===== src/rtl/counter_pkg.sv =====
// Shared types and constants for the time-shared counter scheduler.
package counter_pkg;

  localparam int CNT_W = 8;
  localparam logic [CNT_W-1:0] CNT_RESET = 8'd120;

  typedef enum logic [1:0] {
    IDLE,
    RUN,
    DONE
  } state_t;

  // Turns a requester index into its one-hot grant/done position.
  function automatic logic [1:0] onehot2(input logic idx);
    return idx ? 2'b10 : 2'b01;
  endfunction

endpackage


===== src/rtl/counter_sched_rr_arb2.sv =====
// Two-way round-robin picker: on a tie the requester not served last wins.
module rr_arb2 (
  input  logic [1:0] req,
  input  logic       last,
  output logic [1:0] win
);

  // Single requests win outright; on a tie the pointer hands the turn over.
  always_comb begin
    win = 2'b00;
    case (req)
      2'b01:   win = 2'b01;
      2'b10:   win = 2'b10;
      2'b11:   win = last ? 2'b01 : 2'b10;
      default: win = 2'b00;
    endcase
  end

endmodule


===== src/rtl/counter_sched.sv =====
// One 8-bit up-counter time-shared between two requesters. A winner gets a
// run of len counts starting at its base value; the run ends with a one-cycle
// DONE pulse, or silently if the owner drops its request early.
module counter_sched
  import counter_pkg::*;
(
  input  logic             clk,
  input  logic             rst_n,
  input  logic [1:0]       req,
  input  logic [CNT_W-1:0] base0,
  input  logic [CNT_W-1:0] len0,
  input  logic [CNT_W-1:0] base1,
  input  logic [CNT_W-1:0] len1,
  output logic [1:0]       gnt,
  output logic [CNT_W-1:0] count,
  output logic             busy,
  output logic [1:0]       done
);

  localparam logic [CNT_W-1:0] ONE  = 1;
  localparam logic [CNT_W-1:0] ZERO = '0;

  state_t           state_q, state_d;
  logic [CNT_W-1:0] count_q, count_d;
  logic [CNT_W-1:0] rem_q, rem_d;
  logic             last_q, last_d;
  logic             owner_q, owner_d;
  logic [1:0]       gnt_q, gnt_d;
  logic [1:0]       done_q, done_d;

  logic [1:0]       win;
  logic             winIdx;
  logic [CNT_W-1:0] winBase;
  logic [CNT_W-1:0] winLen;

  rr_arb2 u_arb (
    .req  (req),
    .last (last_q),
    .win  (win)
  );

  assign winIdx  = win[1];
  assign winBase = winIdx ? base1 : base0;
  assign winLen  = winIdx ? len1 : len0;

  // Next-state logic: arbitrate in IDLE, count down the run, pulse on completion.
  always_comb begin
    state_d = state_q;
    count_d = count_q;
    rem_d   = rem_q;
    last_d  = last_q;
    owner_d = owner_q;
    gnt_d   = gnt_q;
    done_d  = 2'b00;
    case (state_q)
      IDLE: begin
        gnt_d = 2'b00;
        if (req != 2'b00) begin
          owner_d = winIdx;
          count_d = winBase;
          rem_d   = winLen;
          if (winLen == ZERO) begin
            state_d = DONE;
            done_d  = onehot2(winIdx);
          end else begin
            state_d = RUN;
            gnt_d   = onehot2(winIdx);
          end
        end
      end
      RUN: begin
        if (!req[owner_q]) begin
          state_d = IDLE;
          gnt_d   = 2'b00;
          rem_d   = ZERO;
          last_d  = owner_q;
        end else if (rem_q == ONE) begin
          state_d = DONE;
          gnt_d   = 2'b00;
          rem_d   = ZERO;
          done_d  = onehot2(owner_q);
        end else begin
          count_d = count_q + ONE;
          rem_d   = rem_q - ONE;
        end
      end
      DONE: begin
        state_d = IDLE;
        gnt_d   = 2'b00;
        last_d  = owner_q;
      end
      default: begin
        state_d = IDLE;
        gnt_d   = 2'b00;
      end
    endcase
  end

  // All scheduler state and registered outputs, cleared asynchronously.
  always_ff @(posedge clk or negedge rst_n) begin
    if (!rst_n) begin
      state_q <= IDLE;
      count_q <= CNT_RESET;
      rem_q   <= ZERO;
      last_q  <= 1'b1;
      owner_q <= 1'b0;
      gnt_q   <= 2'b00;
      done_q  <= 2'b00;
    end else begin
      state_q <= state_d;
      count_q <= count_d;
      rem_q   <= rem_d;
      last_q  <= last_d;
      owner_q <= owner_d;
      gnt_q   <= gnt_d;
      done_q  <= done_d;
    end
  end

  assign gnt   = gnt_q;
  assign count = count_q;
  assign done  = done_q;
  assign busy  = (state_q != IDLE);

endmodule


===== config.mk =====
export PLATFORM = ihp-sg13g2
export DESIGN_NAME = counter_sched
export DESIGN_NICKNAME = d
export VERILOG_FILES = /design/src/rtl/counter_pkg.sv /design/src/rtl/counter_sched_rr_arb2.sv /design/src/rtl/counter_sched.sv
export SDC_FILE = /design/constraint.sdc
export NUM_CORES = 1
export LEC_CHECK = 0
export BUFFER_PORTS_ARGS = -buffer_cell sg13g2_buf_2
export CORE_MARGIN = 20
export CORE_UTILIZATION = 25
export CTS_CLUSTER_DIAMETER = 150
export DETAILED_ROUTE_END_ITERATION = 6
export HOLD_SLACK_MARGIN = 0.02
export PLACE_DENSITY = 0.41
export SYNTH_ARGS = -nofsm -noshare
export SYNTH_HDL_FRONTEND = slang
export SYNTH_SLANG_ARGS = --single-unit

===== constraint.sdc =====
create_clock -name clk -period 1.6 [get_ports clk]
set_clock_uncertainty 0.2 [all_clocks]
set_input_delay 0.08 -clock clk [delete_from_list [all_inputs] [get_ports clk]]
set_output_delay 0.08 -clock clk [all_outputs]
set_load 0.005 [all_outputs]

===== ihp-sg13g2_excerpts/config.mk =====
# Excerpt of ihp-sg13g2/config.mk
# A value set with ?= is a default, which the design's own settings replace.
export DONT_USE_CELLS += \
sg13g2_lgcp_1 \
sg13g2_sighold \
sg13g2_slgcp_1 \
sg13g2_dfrbp_2
export CORE_MARGIN ?= 17.5
export PLACE_DENSITY ?= 0.65
export MIN_ROUTING_LAYER    ?= Metal2
export MAX_ROUTING_LAYER    ?= Metal5

===== ihp-sg13g2_excerpts/tech.lef =====
# Excerpt of ihp-sg13g2/lef/sg13g2_tech.lef
LAYER Metal1
  TYPE ROUTING ;
  DIRECTION HORIZONTAL ;
  PITCH 0.42 ;
  WIDTH 0.16 ;
END Metal1
LAYER Metal2
  TYPE ROUTING ;
  DIRECTION VERTICAL ;
  PITCH 0.48 ;
  WIDTH 0.20 ;
END Metal2
LAYER Metal3
  TYPE ROUTING ;
  DIRECTION HORIZONTAL ;
  PITCH 0.42 ;
  WIDTH 0.20 ;
END Metal3
LAYER Metal4
  TYPE ROUTING ;
  DIRECTION VERTICAL ;
  PITCH 0.48 ;
  WIDTH 0.20 ;
END Metal4
LAYER Metal5
  TYPE ROUTING ;
  DIRECTION HORIZONTAL ;
  PITCH 0.42 ;
  WIDTH 0.20 ;
END Metal5
# Excerpt of ihp-sg13g2/lef/sg13g2_stdcell.lef
SITE CoreSite
  CLASS CORE ;
  SIZE 0.48 BY 3.78 ;
END CoreSite

===== ihp-sg13g2_excerpts/setRC.tcl =====
# Excerpt of ihp-sg13g2/setRC.tcl
# Resistance in kohm and capacitance in pF, per um of wire. Final timing uses extracted values instead.
set_layer_rc -layer Metal2 -resistance 2.53519E-03 -capacitance 1.69121E-04
set_layer_rc -layer Metal3 -resistance 1.54329E-03 -capacitance 1.82832E-04
set_layer_rc -layer Metal4 -resistance 6.31424E-04 -capacitance 1.66454E-04
set_layer_rc -layer Metal5 -resistance 6.84051E-04 -capacitance 8.57431E-05
set_wire_rc -signal -resistance 2.07259E-03 -capacitance 1.73072E-04
set_wire_rc -clock -resistance 2.48603E-03 -capacitance 1.44812E-04

===== ihp-sg13g2_excerpts/cells.lib =====
/* An excerpt, not the whole library; the values are those that the flow read. It holds, for a
   selection of cell families, the type with the most total area after synthesis (run 1). It also
   covers part of the worst setup path after synthesis (run 1). Delay tables are given for some arcs
   of that path, cut to the rows and columns near its slews and loads. Where several tables fit an
   arc's edges, the slowest sets its delay; tables that set no delay on this path are left out. The
   other tables are samples, cut to their first index points. Other cells, attributes and tables are
   omitted. */
/* ihp-sg13g2/lib/sg13g2_stdcell_typ_1p20V_25C.lib */
library (sg13g2_stdcell_typ_1p20V_25C) {
  delay_model : table_lookup;
  capacitive_load_unit (1,pf);
  leakage_power_unit : "1pW";
  time_unit : "1ns";
  voltage_unit : "1V";
  nom_temperature : 25;
  nom_voltage : 1.2;
  operating_conditions (sg13g2_stdcell_typ_1p20V_25C) {
    process : 1;
    temperature : 25;
    voltage : 1.2;
  }
  power_lut_template (POWER_7x7ds1) {
    variable_1 : input_transition_time;
    variable_2 : total_output_net_capacitance;
  }
  lu_table_template (TIMING_DELAY_7x7ds1) {
    variable_1 : input_net_transition;
    variable_2 : total_output_net_capacitance;
  }
  power_lut_template (passive_POWER_7x1ds1) {
    variable_1 : input_transition_time;
  }
  cell (sg13g2_a22oi_1) {
    area : 10.8486;
    pin (Y) {
      direction : "output";
      function : "!((A1*A2)+(B1*B2))";
      timing () {
        related_pin : "B1";
        timing_sense : negative_unate;
        timing_type : combinational;
        when : "(A1 * !A2)";
        cell_rise (TIMING_DELAY_7x7ds1) {
          index_1 ("0.0186, 0.0966");
          index_2 ("0.001, 0.0234");
          values ( \
            "0.0570122, 0.189285", \
            "0.0875936, 0.225227" \
          );
        }
      }
    }
    pin (A1) {
      direction : "input";
      capacitance : 0.00310361;
    }
    pin (A2) {
      direction : "input";
      capacitance : 0.00309569;
    }
    pin (B1) {
      direction : "input";
      capacitance : 0.00303787;
    }
    pin (B2) {
      direction : "input";
      capacitance : 0.00301539;
    }
  }
  cell (sg13g2_buf_8) {
    area : 23.5872;
    pin (X) {
      direction : "output";
      function : "A";
      timing () {
        related_pin : "A";
        timing_sense : positive_unate;
        timing_type : combinational;
        cell_rise (TIMING_DELAY_7x7ds1) {
          index_1 ("0.174, 0.3294");
          index_2 ("0.001, 0.1872, 0.312");
          values ( \
            "0.118276, 0.194256, 0.23788", \
            "0.153844, 0.234287, 0.277558" \
          );
        }
      }
    }
    pin (A) {
      direction : "input";
      capacitance : 0.00856578;
    }
  }
  cell (sg13g2_dfrbpq_1) {
    area : 48.9888;
    cell_leakage_power : 510.516;
    pin (Q) {
      direction : "output";
      function : "IQ";
      timing () {
        related_pin : "CLK";
        timing_sense : non_unate;
        timing_type : rising_edge;
        cell_rise (TIMING_DELAY_7x7ds1) {
          index_1 ("0.0186, 0.0966, 0.174");
          index_2 ("0.0234, 0.039");
          values ( \
            "0.221556, 0.264872", \
            "0.259702, 0.303134", \
            "0.28525, 0.328671" \
          );
        }
      }
    }
    pin (CLK) {
      direction : "input";
      capacitance : 0.00276968;
      internal_power () {
        rise_power (passive_POWER_7x1ds1) {
          index_1 ("0.0186, 0.0966, 0.174");
          values ( \
            "0.0110468, 0.0106605, 0.0106869" \
          );
        }
      }
    }
    pin (D) {
      direction : "input";
      capacitance : 0.00141962;
    }
    pin (RESET_B) {
      direction : "input";
      capacitance : 0.00508666;
    }
    ff (IQ,IQN) {
      clear : "RESET_B'";
      clocked_on : "CLK";
      next_state : "D";
    }
  }
  cell (sg13g2_mux2_1) {
    area : 18.144;
    cell_leakage_power : 246.339;
    pin (X) {
      direction : "output";
      function : "(!S*A0)+(S*A1)";
      internal_power () {
        related_pin : "S";
        rise_power (POWER_7x7ds1) {
          index_1 ("0.0186, 0.0966");
          index_2 ("0.001, 0.0234");
          values ( \
            "0.00907677, 0.00945737", \
            "0.00898543, 0.00934673" \
          );
        }
      }
    }
    pin (A0) {
      direction : "input";
      capacitance : 0.00278055;
    }
    pin (A1) {
      direction : "input";
      capacitance : 0.00288461;
    }
    pin (S) {
      direction : "input";
      capacitance : 0.00505031;
    }
  }
  cell (sg13g2_nand2b_2) {
    area : 14.5152;
    pin (Y) {
      direction : "output";
      function : "!(!A_N*B)";
      timing () {
        related_pin : "A_N";
        timing_sense : positive_unate;
        timing_type : combinational;
        cell_rise (TIMING_DELAY_7x7ds1) {
          index_1 ("0.0186, 0.0966, 0.174");
          index_2 ("0.001, 0.0468");
          values ( \
            "0.0679004, 0.13623", \
            "0.107314, 0.176272", \
            "0.133942, 0.204032" \
          );
        }
      }
    }
    pin (A_N) {
      direction : "input";
      capacitance : 0.00219968;
    }
    pin (B) {
      direction : "input";
      capacitance : 0.00561566;
    }
  }
  cell (sg13g2_nor4_2) {
    area : 21.7728;
    pin (Y) {
      direction : "output";
      function : "!(A+B+C+D)";
      timing () {
        related_pin : "A";
        timing_sense : negative_unate;
        timing_type : combinational;
        cell_fall (TIMING_DELAY_7x7ds1) {
          index_1 ("0.0186, 0.0966");
          index_2 ("0.001, 0.0468");
          values ( \
            "0.0276348, 0.0841821", \
            "0.0613894, 0.131976" \
          );
        }
      }
    }
    pin (A) {
      direction : "input";
      capacitance : 0.00575888;
    }
    pin (B) {
      direction : "input";
      capacitance : 0.00571716;
    }
    pin (C) {
      direction : "input";
      capacitance : 0.00567206;
    }
    pin (D) {
      direction : "input";
      capacitance : 0.00553397;
    }
  }
  cell (sg13g2_o21ai_1) {
    area : 9.072;
    cell_leakage_power : 126.64;
    pin (Y) {
      direction : "output";
      function : "!((A1+A2)*B1)";
      timing () {
        related_pin : "B1";
        timing_sense : negative_unate;
        timing_type : combinational;
        when : "(!A1 * A2)";
        cell_fall (TIMING_DELAY_7x7ds1) {
          index_1 ("0.0186, 0.0966");
          index_2 ("0.001, 0.0234, 0.039");
          values ( \
            "0.0305325, 0.125421, 0.189685", \
            "0.0513187, 0.164905, 0.230136" \
          );
        }
      }
    }
    pin (A1) {
      direction : "input";
      capacitance : 0.00337155;
    }
    pin (A2) {
      direction : "input";
      capacitance : 0.0033406;
    }
    pin (B1) {
      direction : "input";
      capacitance : 0.00320963;
    }
  }
}

* Use of the excerpt's cells after synthesis (run 1)
** Instances and area
- dfrbpq_1 :: number 24, area 1175.7 sq um
- mux2_1 :: number 17, area 308.4 sq um
- o21ai_1 :: number 28, area 254.0 sq um
- a22oi_1 :: number 10, area 108.5 sq um
- nor4_2 :: number 2, area 43.5 sq um
- nand2b_2 :: number 2, area 29.0 sq um
- buf_8 :: number 1, area 23.6 sq um
- other types (20) :: number 102, area 921.7 sq um
- all cells :: number 186, area 2864.6 sq um

* Worst setup path after synthesis (run 1), arc by arc
No wires, ideal clock.
** Launch
- Path kind :: flip-flop to flip-flop
- Clock arrival at the launching flip-flop :: 0.0000 ns
** Arc by arc
- dfrbpq_1 :: timing arc CLK->Q, transitions rise->rise, input slew 0.0000 ns, fanout 8, load 0.0262 pF, arc delay 0.2204 ns, output arrival 0.2204 ns
- nand2b_2 :: timing arc A_N->Y, transitions rise->rise, input slew 0.1145 ns, fanout 4, load 0.0136 pF, arc delay 0.1326 ns, output arrival 0.3529 ns
- nor4_2 :: timing arc A->Y, transitions rise->fall, input slew 0.0481 ns, fanout 2, load 0.0086 pF, arc delay 0.0507 ns, output arrival 0.4036 ns
- nor4_2 :: timing arc B->Y, transitions fall->rise, input slew 0.0384 ns, fanout 8, load 0.0301 pF, arc delay 0.2876 ns, output arrival 0.6912 ns
- buf_8 :: timing arc A->X, transitions rise->rise, input slew 0.3090 ns, fanout 10, load 0.0303 pF, arc delay 0.1617 ns, output arrival 0.8529 ns
- o21ai_1 :: timing arc B1->Y, transitions rise->fall, input slew 0.0415 ns, fanout 1, load 0.0029 pF, arc delay 0.0452 ns, output arrival 0.8981 ns
- a22oi_1 :: timing arc B1->Y, transitions fall->rise, input slew 0.0469 ns, fanout 1, load 0.0014 pF, arc delay 0.0706 ns, output arrival 0.9686 ns
** At the end point
- Arrival :: 0.9686 ns
- Data required time :: 1.2724 ns
- Path slack :: 0.3038 ns

==> impl_metrics.json, run 1 <==
{
  "maxSlewViolCount": 0,
  "gp_congestion": 0.550,
  "seq_area_frac_synth_pct": 41.0,
  "tightestPinTransition_ns": 0.311,
  "grt_pass1_vias": 1734,
  "drv_cap": 0,
  "critPathCaptureType": "register",
  "clock_latency_ns": 0.19,
  "postPlaceCellArea_um2": 3310,
  "cp_data_required_time_ns": 1.47,
  "ys_ff_latch": 24,
  "r2r_end": "count[6]",
  "cts-root-buf": "buf_4",
  "syn_to_final_growth_pct": 27.5,
  "rows": 27,
  "nNetsFinal": 298,
  "fin_crit_ns": 1.49,
  "p_sw_mw": 0.919,
  "numCtsBuffers": 5,
  "hold_slack_ns": 0.0274,
  "wire_per_inst_um": 27.3,
  "cts_max_level": 2,
  "die_w_um": 147,
  "syn_area_per_cell_um2": 15.4,
  "postLayoutCellArea_um2": 3650,
  "start_util_pct": 26.3,
  "grt_overflow": 0,
  "viasPerCell": 6.11,
  "setup_viol": 0,
  "sw_frac_of_total_pct": 33.6,
  "num_tap_cells": 0,
  "power.leakage_nw": 467,
  "grt_pass1_wl_um": 11100,
  "drive_gt1_share_pct": 23.1,
  "synth_cell_types": 27,
  "ff2ff_setup_slack_ns": 0.19,
  "slew_headroom_pct": 87.6,
  "min_period_over_period_pct": 93.1,
  "yosys-top-cells-area": "dfrbpq_1, mux2_1, o21ai_1",
  "power.share.sequential_pct": 49.4,
  "r2r-start": "last_q",
  "die_area_um2": 21600,
  "status": "complete, no violations",
  "syn_inst": 186,
  "finalHoldViolations": 0,
  "cp-endpoint": "count[6]",
  "yosys.area.top_type": "dfrbpq_1",
  "startpoint": "req[0]",
  "clkSinkCount": 24,
  "fillers": 739,
  "fanout_violations": 0,
  "io_pins": 49,
  "ir_worst_vdd_uv": 3490,
  "mappedNetlistArea_um2": 2860,
  "pwr-share-comb_pct": 41.4,
  "synth_warnings": 1,
  "setup_ws_ns": 0.110,
  "rr_worst_depth": 6,
  "drc": 0,
  "clkPwrFrac_pct": 9.2,
  "cellPowerDensity_nw_per_um2": 748,
  "intPower_mw": 1.81,
  "post-dp-hpwl_um": 5680,
  "wl_metal4_um": 134,
  "fp.coreArea_um2": 10900,
  "post_cts.repair.setup_buffers": 0,
  "diodes": 0,
  "synth_top_area_share_pct": 41.0,
  "setup_tns_ns": 0,
  "cts_tree": "built",
  "wl_metal3_um": 3480,
  "start_kind": "input pin",
  "multi_input_area_um2": 1540,
  "arrival_ns": 1.36,
  "port_buffers": 48,
  "rsz0062_at_grt": "no",
  "clock_path_buffers": 2,
  "grt_use_total_pct": 4.50,
  "drt-total-wl_um": 7090,
  "vias": 1589,
  "fmax_mhz": 671,
  "die_h_um": 147,
  "wl_metal2_um": 3470,
  "clk_pin_slew_worst_paths_ns": 0.05,
  "syn-num-nets": 222,
  "antenna_found_initial": 0,
  "ant_nets": 0,
  "drt_iter0_drc": 87,
  "dp_cells": 239,
  "dr.pass1.iters": 4,
  "instances_no_fill": 260,
  "grt_max_degree": 9,
  "pre_cts_ws_ns": 0.157,
  "cp_max_fo": 8,
  "worstSetupPathType": "in -> reg",
  "hold_path.class": "in -> reg",
  "seq_area_um2": 1180
}
worst min-delay path by stage:
stage,from,endpoint,slack (ns),cells past startpoint
6_report,base1[7],count[7],0.03,4
5_1_grt,len0[6],rem_q[6],0.03,4
4_1_cts,base1[6],count[6],0.02,4
3_5_place_dp,gnt[0],gnt[0],0.08,2
3_3_place_gp,gnt[0],gnt[0],0.08,2
2_1_floorplan,rst_n,count[0],-0.02,0
power groups by stage:
| stage | combinational (mW) | clock, mW | sequential (mW) |
|---|---|---|---|
| after floorplan | 0.796 | 0 | 1.31 |
| after global placement | 1.13 | 0 | 1.36 |
| after detailed placement | 1.11 | 0 | 1.36 |
| after CTS | 1.14 | 0.263 | 1.35 |
| after global routing | 1.26 | 0.282 | 1.38 |
| final | 1.13 | 0.252 | 1.35 |
area by class of cell:
class	instances	share of cell area [%]
Timing Repair Buffer	78	22.0
Clock buffer	5	1.99
Multi-Input combinational cell	141	42.1
Inverter	12	1.79
Sequential cell	24	32.2
cells in the final DEF, fill, tap and decap left out, types with 6 or more instances in the layout:
master and n:
a21o_1 8, a21oi_1 10, a22oi_1 10, buf_1 12
buf_2 50, dfrbpq_1 24, dlygate4sd3_1 16, inv_1 12
mux2_1 17, nand2_1 11, nand2b_1 6, nand3_1 7
nor2_1 13, o21ai_1 28
synth_stat cells:
library cell,n
nand3_1,7
buf_1,5
nand4_1,3
or2_1,1
o21ai_1,28
nor3_1,5
inv_1,12
nand2b_2,2
nand2b_1,6
nor2_1,13
and2_1,2
nor4_1,6
mux2_1,17
dfrbpq_1,24
nor4_2,2
nand2_1,11
a21oi_1,10
buf_4,2
a21o_1,8
and3_1,3
a22oi_1,10
nor2b_1,2
buf_2,1
buf_8,1
nand3b_1,1
or4_1,1
a221oi_1,3
worst max-delay path, stage by stage:
cell and delay (ns):
dlygate4sd3_1 0.36, buf_2 0.10, nand2b_1 0.08, and2_1 0.15, buf_2 0.19, mux2_1 0.20, a21o_1 0.13, a22oi_1 0.07
logic make-up (layout without fill, tap and decap cells):
kind of cell | Yosys count | count (layout) | synth area share, %
AND/OR/NAND/NOR | 65 | 65 | 21.6
AO/OA/AOI/OAI | 59 | 59 | 20.9
flip-flops | 24 | 24 | 41.0
buffers and inverters | 21 | 95 | 5.70
multiplexers | 17 | 17 | 10.8
timing repair:
action	CTS	global route
hold endpoints to repair	13	0
endpoints found under the setup margin	0	1
resized for setup	0	1
hold buffers	16	0
sequential cells by signal (all words and copies together) (netlist names):
signal / count
state_q: 2
done: 2
count: 8
rem_q: 8
owner_q: 1
last_q: 1
gnt: 2
layer usage:
layer,up-vias,GRT usage (%),part of all wire (%)
Metal1,847,-,-
Metal2,709,10.2,49
Metal3,30,8.00,49
Metal4,3,0.0214,1.9
Metal5,-,0,0.17
stage by stage:
step	util (%)	total power, mW
after global placement	30.4	2.48
after floorplan	-	2.11
after CTS	33.5	2.75
after global routing	33.6	2.93
after detailed placement	30.4	2.47
final	33.6	2.73
No activity file was read; power rests on OpenSTA's default activity.
==> run 2, diff against run 1 <==
--- a/config.mk
+++ b/config.mk
@@ -11,6 +11,7 @@
 export CTS_CLUSTER_DIAMETER = 150
 export DETAILED_ROUTE_END_ITERATION = 6
 export HOLD_SLACK_MARGIN = 0.02
+export MAX_ROUTING_LAYER = Metal4
 export PLACE_DENSITY = 0.41
 export SYNTH_ARGS = -nofsm -noshare
 export SYNTH_HDL_FRONTEND = slang
==> run 2 against run 1 <==
Compared with the run above:
- clock-buffer cell count did not move
- worst hold slack got worse by 0.0018 ns
- via count is 1.0% higher
- final cell count unchanged
- sequential cell count stayed put
- non-clock buffer count unchanged
- fmax grew 0.46%
- die area stayed put
- critical endpoint is now rem_q[6]
==> impl_metrics.json, run 2 (same netlist as run 1, synthesis figures left out) <==
{
  "clkSinkCount": 24,
  "drc": 0,
  "numCtsBuffers": 5,
  "wire_per_inst_um": 27.2,
  "cts-root-buf": "buf_4",
  "num_tap_cells": 0,
  "clock_path_buffers": 2,
  "drt-total-wl_um": 7080,
  "cellPowerDensity_nw_per_um2": 746,
  "fmax_mhz": 674,
  "instances_no_fill": 260,
  "clock_latency_ns": 0.19,
  "clk_pin_slew_worst_paths_ns": 0.05,
  "die_h_um": 147,
  "critPathCaptureType": "register",
  "ir_worst_vdd_uv": 3470,
  "min_period_over_period_pct": 92.7,
  "post_cts.repair.setup_buffers": 0,
  "fp.coreArea_um2": 10900,
  "port_buffers": 48,
  "setup_viol": 0,
  "drive_gt1_share_pct": 23.1,
  "cp_max_fo": 7,
  "fanout_violations": 0,
  "finalHoldViolations": 0,
  "power.leakage_nw": 467,
  "cts_max_level": 2,
  "slew_headroom_pct": 88.0,
  "nNetsFinal": 298,
  "setup_tns_ns": 0,
  "rows": 27,
  "fillers": 739,
  "grt_pass1_vias": 1754,
  "start_util_pct": 26.3,
  "maxSlewViolCount": 0,
  "grt_max_degree": 9,
  "diodes": 0,
  "rsz0062_at_grt": "no",
  "postLayoutCellArea_um2": 3650,
  "syn_to_final_growth_pct": 27.5,
  "cp_data_required_time_ns": 1.46,
  "die_w_um": 147,
  "dp_cells": 239,
  "grt_overflow": 0,
  "layout_commonest_cell": "buf_2",
  "antenna_found_initial": 0,
  "vias": 1605,
  "grt_pass1_wl_um": 11000,
  "cts_tree": "built",
  "post-dp-hpwl_um": 5680,
  "status": "complete, no violations",
  "hold_path.class": "in -> reg",
  "power_mw": 2.72,
  "postPlaceCellArea_um2": 3310,
  "worstSetupPathType": "in -> reg",
  "gp_congestion": 0.684,
  "io_pins": 49,
  "drv_cap": 0,
  "grt_use_total_pct": 6.25,
  "viasPerCell": 6.17,
  "fin_crit_ns": 1.48,
  "start_kind": "input pin",
  "ant_nets": 0,
  "die_area_um2": 21600,
  "most-common-layout-cells": "buf_2, o21ai_1, dfrbpq_1, mux2_1, dlygate4sd3_1",
  "dr.pass1.iters": 4,
  "tightestPinTransition_ns": 0.302,
  "drt_iter0_drc": 77,
  "arrival_ns": 1.35
}
## run 2: per-layer routing
metal	GRT usage (%)	vias up	wire length [µm]
Metal5	-	-	0
Metal4	0.0214	0	146
Metal3	8.00	32	3490
Metal2	10.2	727	3440
Metal1	-	846	-
## run 2: area by class of cell
cell class / count / area, µm² / area share, %
inverter: 12 / 65.3 / 1.79
timing repair buffer: 78 / 802 / 22.0
multi-input combinational: 141 / 1540 / 42.1
clock buffer: 5 / 72.6 / 1.99
sequential: 24 / 1180 / 32.2
## run 2: worst max-delay path, stage by stage
cell and delay [ns]:
dlygate4sd3_1 0.36, buf_2 0.12, nor2_1 0.19, a21o_1 0.25
buf_1 0.16, a21oi_1 0.05, nand2b_1 0.10, o21ai_1 0.04
## run 2: worst paths after layout
path	start	end	slack [ns]	cells after the start
min reg2reg	gnt[0]	gnt[0]	0.09	2
max	req[1]	rem_q[6]	0.12	8
min	base1[6]	count[6]	0.03	4
max reg2reg	last_q	count[3]	0.20	6
min in group asynchronous	rst_n	rem_q[6]	0.26	2
max in group asynchronous	rst_n	gnt[0]	0.63	3
## run 2: per-stage QoR
step                setup slack [ns]  utilization (%)  hold slack, ns
floorplan                      0.304                -         -0.0230
global placement               0.144             30.4          0.0766
detailed placement             0.157             30.4          0.0752
CTS                           0.0886             33.5          0.0220
global route                  0.0412             33.6          0.0327
finish                         0.117             33.6          0.0256
## run 2: repair_timing
| action | in CTS | in global routing |
|---|---|---|
| setup endpoints to repair | 0 | 1 |
| resized for setup | 0 | 1 |
| hold buffers | 16 | 0 |
| endpoints found under the hold margin | 13 | 0 |
## run 2: report_power, final
group	switching [mW]	internal (mW)	total, mW
Clock	0.131	0.115	0.247
Combinational	0.620	0.508	1.13
Sequential	0.159	1.19	1.35
==> run 3, diff against run 2 <==
--- a/config.mk
+++ b/config.mk
@@ -12,7 +12,8 @@
 export DETAILED_ROUTE_END_ITERATION = 6
 export HOLD_SLACK_MARGIN = 0.02
 export MAX_ROUTING_LAYER = Metal4
-export PLACE_DENSITY = 0.41
+export PLACE_DENSITY = 0.52
+export SETUP_SLACK_MARGIN = 0.3
 export SYNTH_ARGS = -nofsm -noshare
 export SYNTH_HDL_FRONTEND = slang
 export SYNTH_SLANG_ARGS = --single-unit
==> run 3 against run 2 <==
Compared with the run above:
- clock-buffer cell count stayed put
- global-route usage about the same
- fmax grew 15%
- sequential power barely moved
- critical path depth is 2 lower
- largest cell class unchanged
- highest routed layer unchanged
==> impl_metrics.json, run 3 (same netlist as run 1, synthesis figures left out) <==
{
  "diodes": 0,
  "port_buffers": 48,
  "die_w_um": 147,
  "drt_iter0_drc": 99,
  "num_tap_cells": 0,
  "die_h_um": 147,
  "grt_overflow": 0,
  "critPathMaxStageDelay_ns": 0.25,
  "cts-root-buf": "buf_4",
  "setup_viol": 0,
  "drt-total-wl_um": 7450,
  "ir_worst_vdd_uv": 4700,
  "post-dp-hpwl_um": 5670,
  "postPlaceCellArea_um2": 3320,
  "min_period_over_period_pct": 80.3,
  "postLayoutCellArea_um2": 3920,
  "viasPerCell": 6.20,
  "wire_per_inst_um": 26.5,
  "die_area_um2": 21600,
  "nNetsFinal": 319,
  "clock_latency_ns": 0.19,
  "cellPowerDensity_nw_per_um2": 749,
  "fmax_mhz": 778,
  "fin_crit_ns": 1.28,
  "clkSinkCount": 24,
  "start_util_pct": 26.3,
  "cts_max_level": 2,
  "finalHoldViolations": 0,
  "dp_cells": 241,
  "fanout_violations": 0,
  "path_cells": "nand3_1 > buf_1 > nor3_1 > and2_1 > mux2_1 > a22oi_1",
  "cp_slowest_cell": "dfrbpq_1",
  "status": "complete, no violations",
  "slew_headroom_pct": 89.8,
  "setup_tns_ns": 0,
  "instances_no_fill": 281,
  "dr.pass1.iters": 4,
  "cts_tree": "built",
  "fp.coreArea_um2": 10900,
  "antenna_found_initial": 0,
  "vias": 1743,
  "grt_pass1_vias": 1822,
  "hold_path.class": "in -> reg",
  "drive_gt1_share_pct": 29.5,
  "start_kind": "register",
  "most-common-layout-cells": "buf_2, o21ai_1, buf_1, dfrbpq_1, dlygate4sd3_1",
  "io_pins": 49,
  "gp_congestion": 0.672,
  "power.leakage_nw": 453,
  "syn_to_final_growth_pct": 36.9,
  "numCtsBuffers": 5,
  "arrival_ns": 1.15,
  "worstSetupPathType": "reg -> reg",
  "grt_use_total_pct": 6.26,
  "rows": 27,
  "rsz0062_at_grt": "yes",
  "grt_max_degree": 9,
  "clk_pin_slew_worst_paths_ns": 0.04,
  "drv_cap": 0,
  "tightestPinTransition_ns": 0.257,
  "layout_commonest_cell": "buf_2",
  "critPathCaptureType": "register",
  "cp_max_fo": 8,
  "setup_ws_ns": 0.315,
  "cp_data_required_time_ns": 1.46,
  "clock_path_buffers": 2,
  "drc": 0,
  "pre_cts_ws_ns": 0.159,
  "ant_nets": 0,
  "maxSlewViolCount": 0,
  "power_mw": 2.94,
  "grt_pass1_wl_um": 11200
}
==> run 3: metal layers <==
metal   vias to the layer above  global-route usage, %  routed length, µm
Metal1                      892                      -                  -
Metal2                      817                   9.48               3350
Metal3                       34                   8.57               3940
Metal4                        0                      0                157
Metal5                        -                      -                  0
==> run 3: repair_timing <==
item                                   4_1_cts  5_1_grt
endpoints found under the hold margin       16        0
pin swaps                                    3       11
setup buffers                                6       11
gates resized for setup                     14       12
setup endpoints to repair                   16       18
hold buffers                                18        0
==> run 3: layout make-up <==
class | count | area [µm²]
fill | 727 | 6950
multi-input combinational | 141 | 1580
sequential | 24 | 1180
timing repair buffer | 99 | 1020
clock buffer | 5 | 72.6
inverter | 12 | 65.3
==> run 3: worst paths after layout <==
path / start / endpoint / slack (ns) / depth (start not counted)
hold / removal: base0[3] / count[3] / 0.03 / 4
max in group asynchronous: rst_n / gnt[1] / 0.60 / 3
min in group asynchronous: rst_n / rem_q[0] / 0.30 / 2
setup reg to reg: count[0] / count[5] / 0.32 / 6
hold reg to reg: gnt[0] / gnt[0] / 0.09 / 2
setup / recovery: count[0] / count[5] / 0.32 / 6
==> run 3: through the flow <==
step                      hold WS [ns]  util (%)
after global placement          0.0719      30.5
after global routing            0.0269      36.1
after floorplan                -0.0230         -
after detailed placement        0.0773      30.5
final                           0.0254      36.1
after CTS                       0.0206      34.8
==> run 3: where the power goes <==
| part | total (mW) | switching, mW | internal (mW) |
|---|---|---|---|
| registers | 1.37 | 0.165 | 1.20 |
| logic | 1.33 | 0.692 | 0.636 |
| clock network | 0.241 | 0.126 | 0.115 |
| total | 2.94 | 0.983 | 1.95 |
==> run 3: worst max-delay path: cells and delay by family, from the launching register on <==
family / cells / cell delay (ns)
flops: 1 / 0.25
mux: 1 / 0.10
simple gates: 3 / 0.42
compound gates: 1 / 0.07
buf+inv: 1 / 0.13
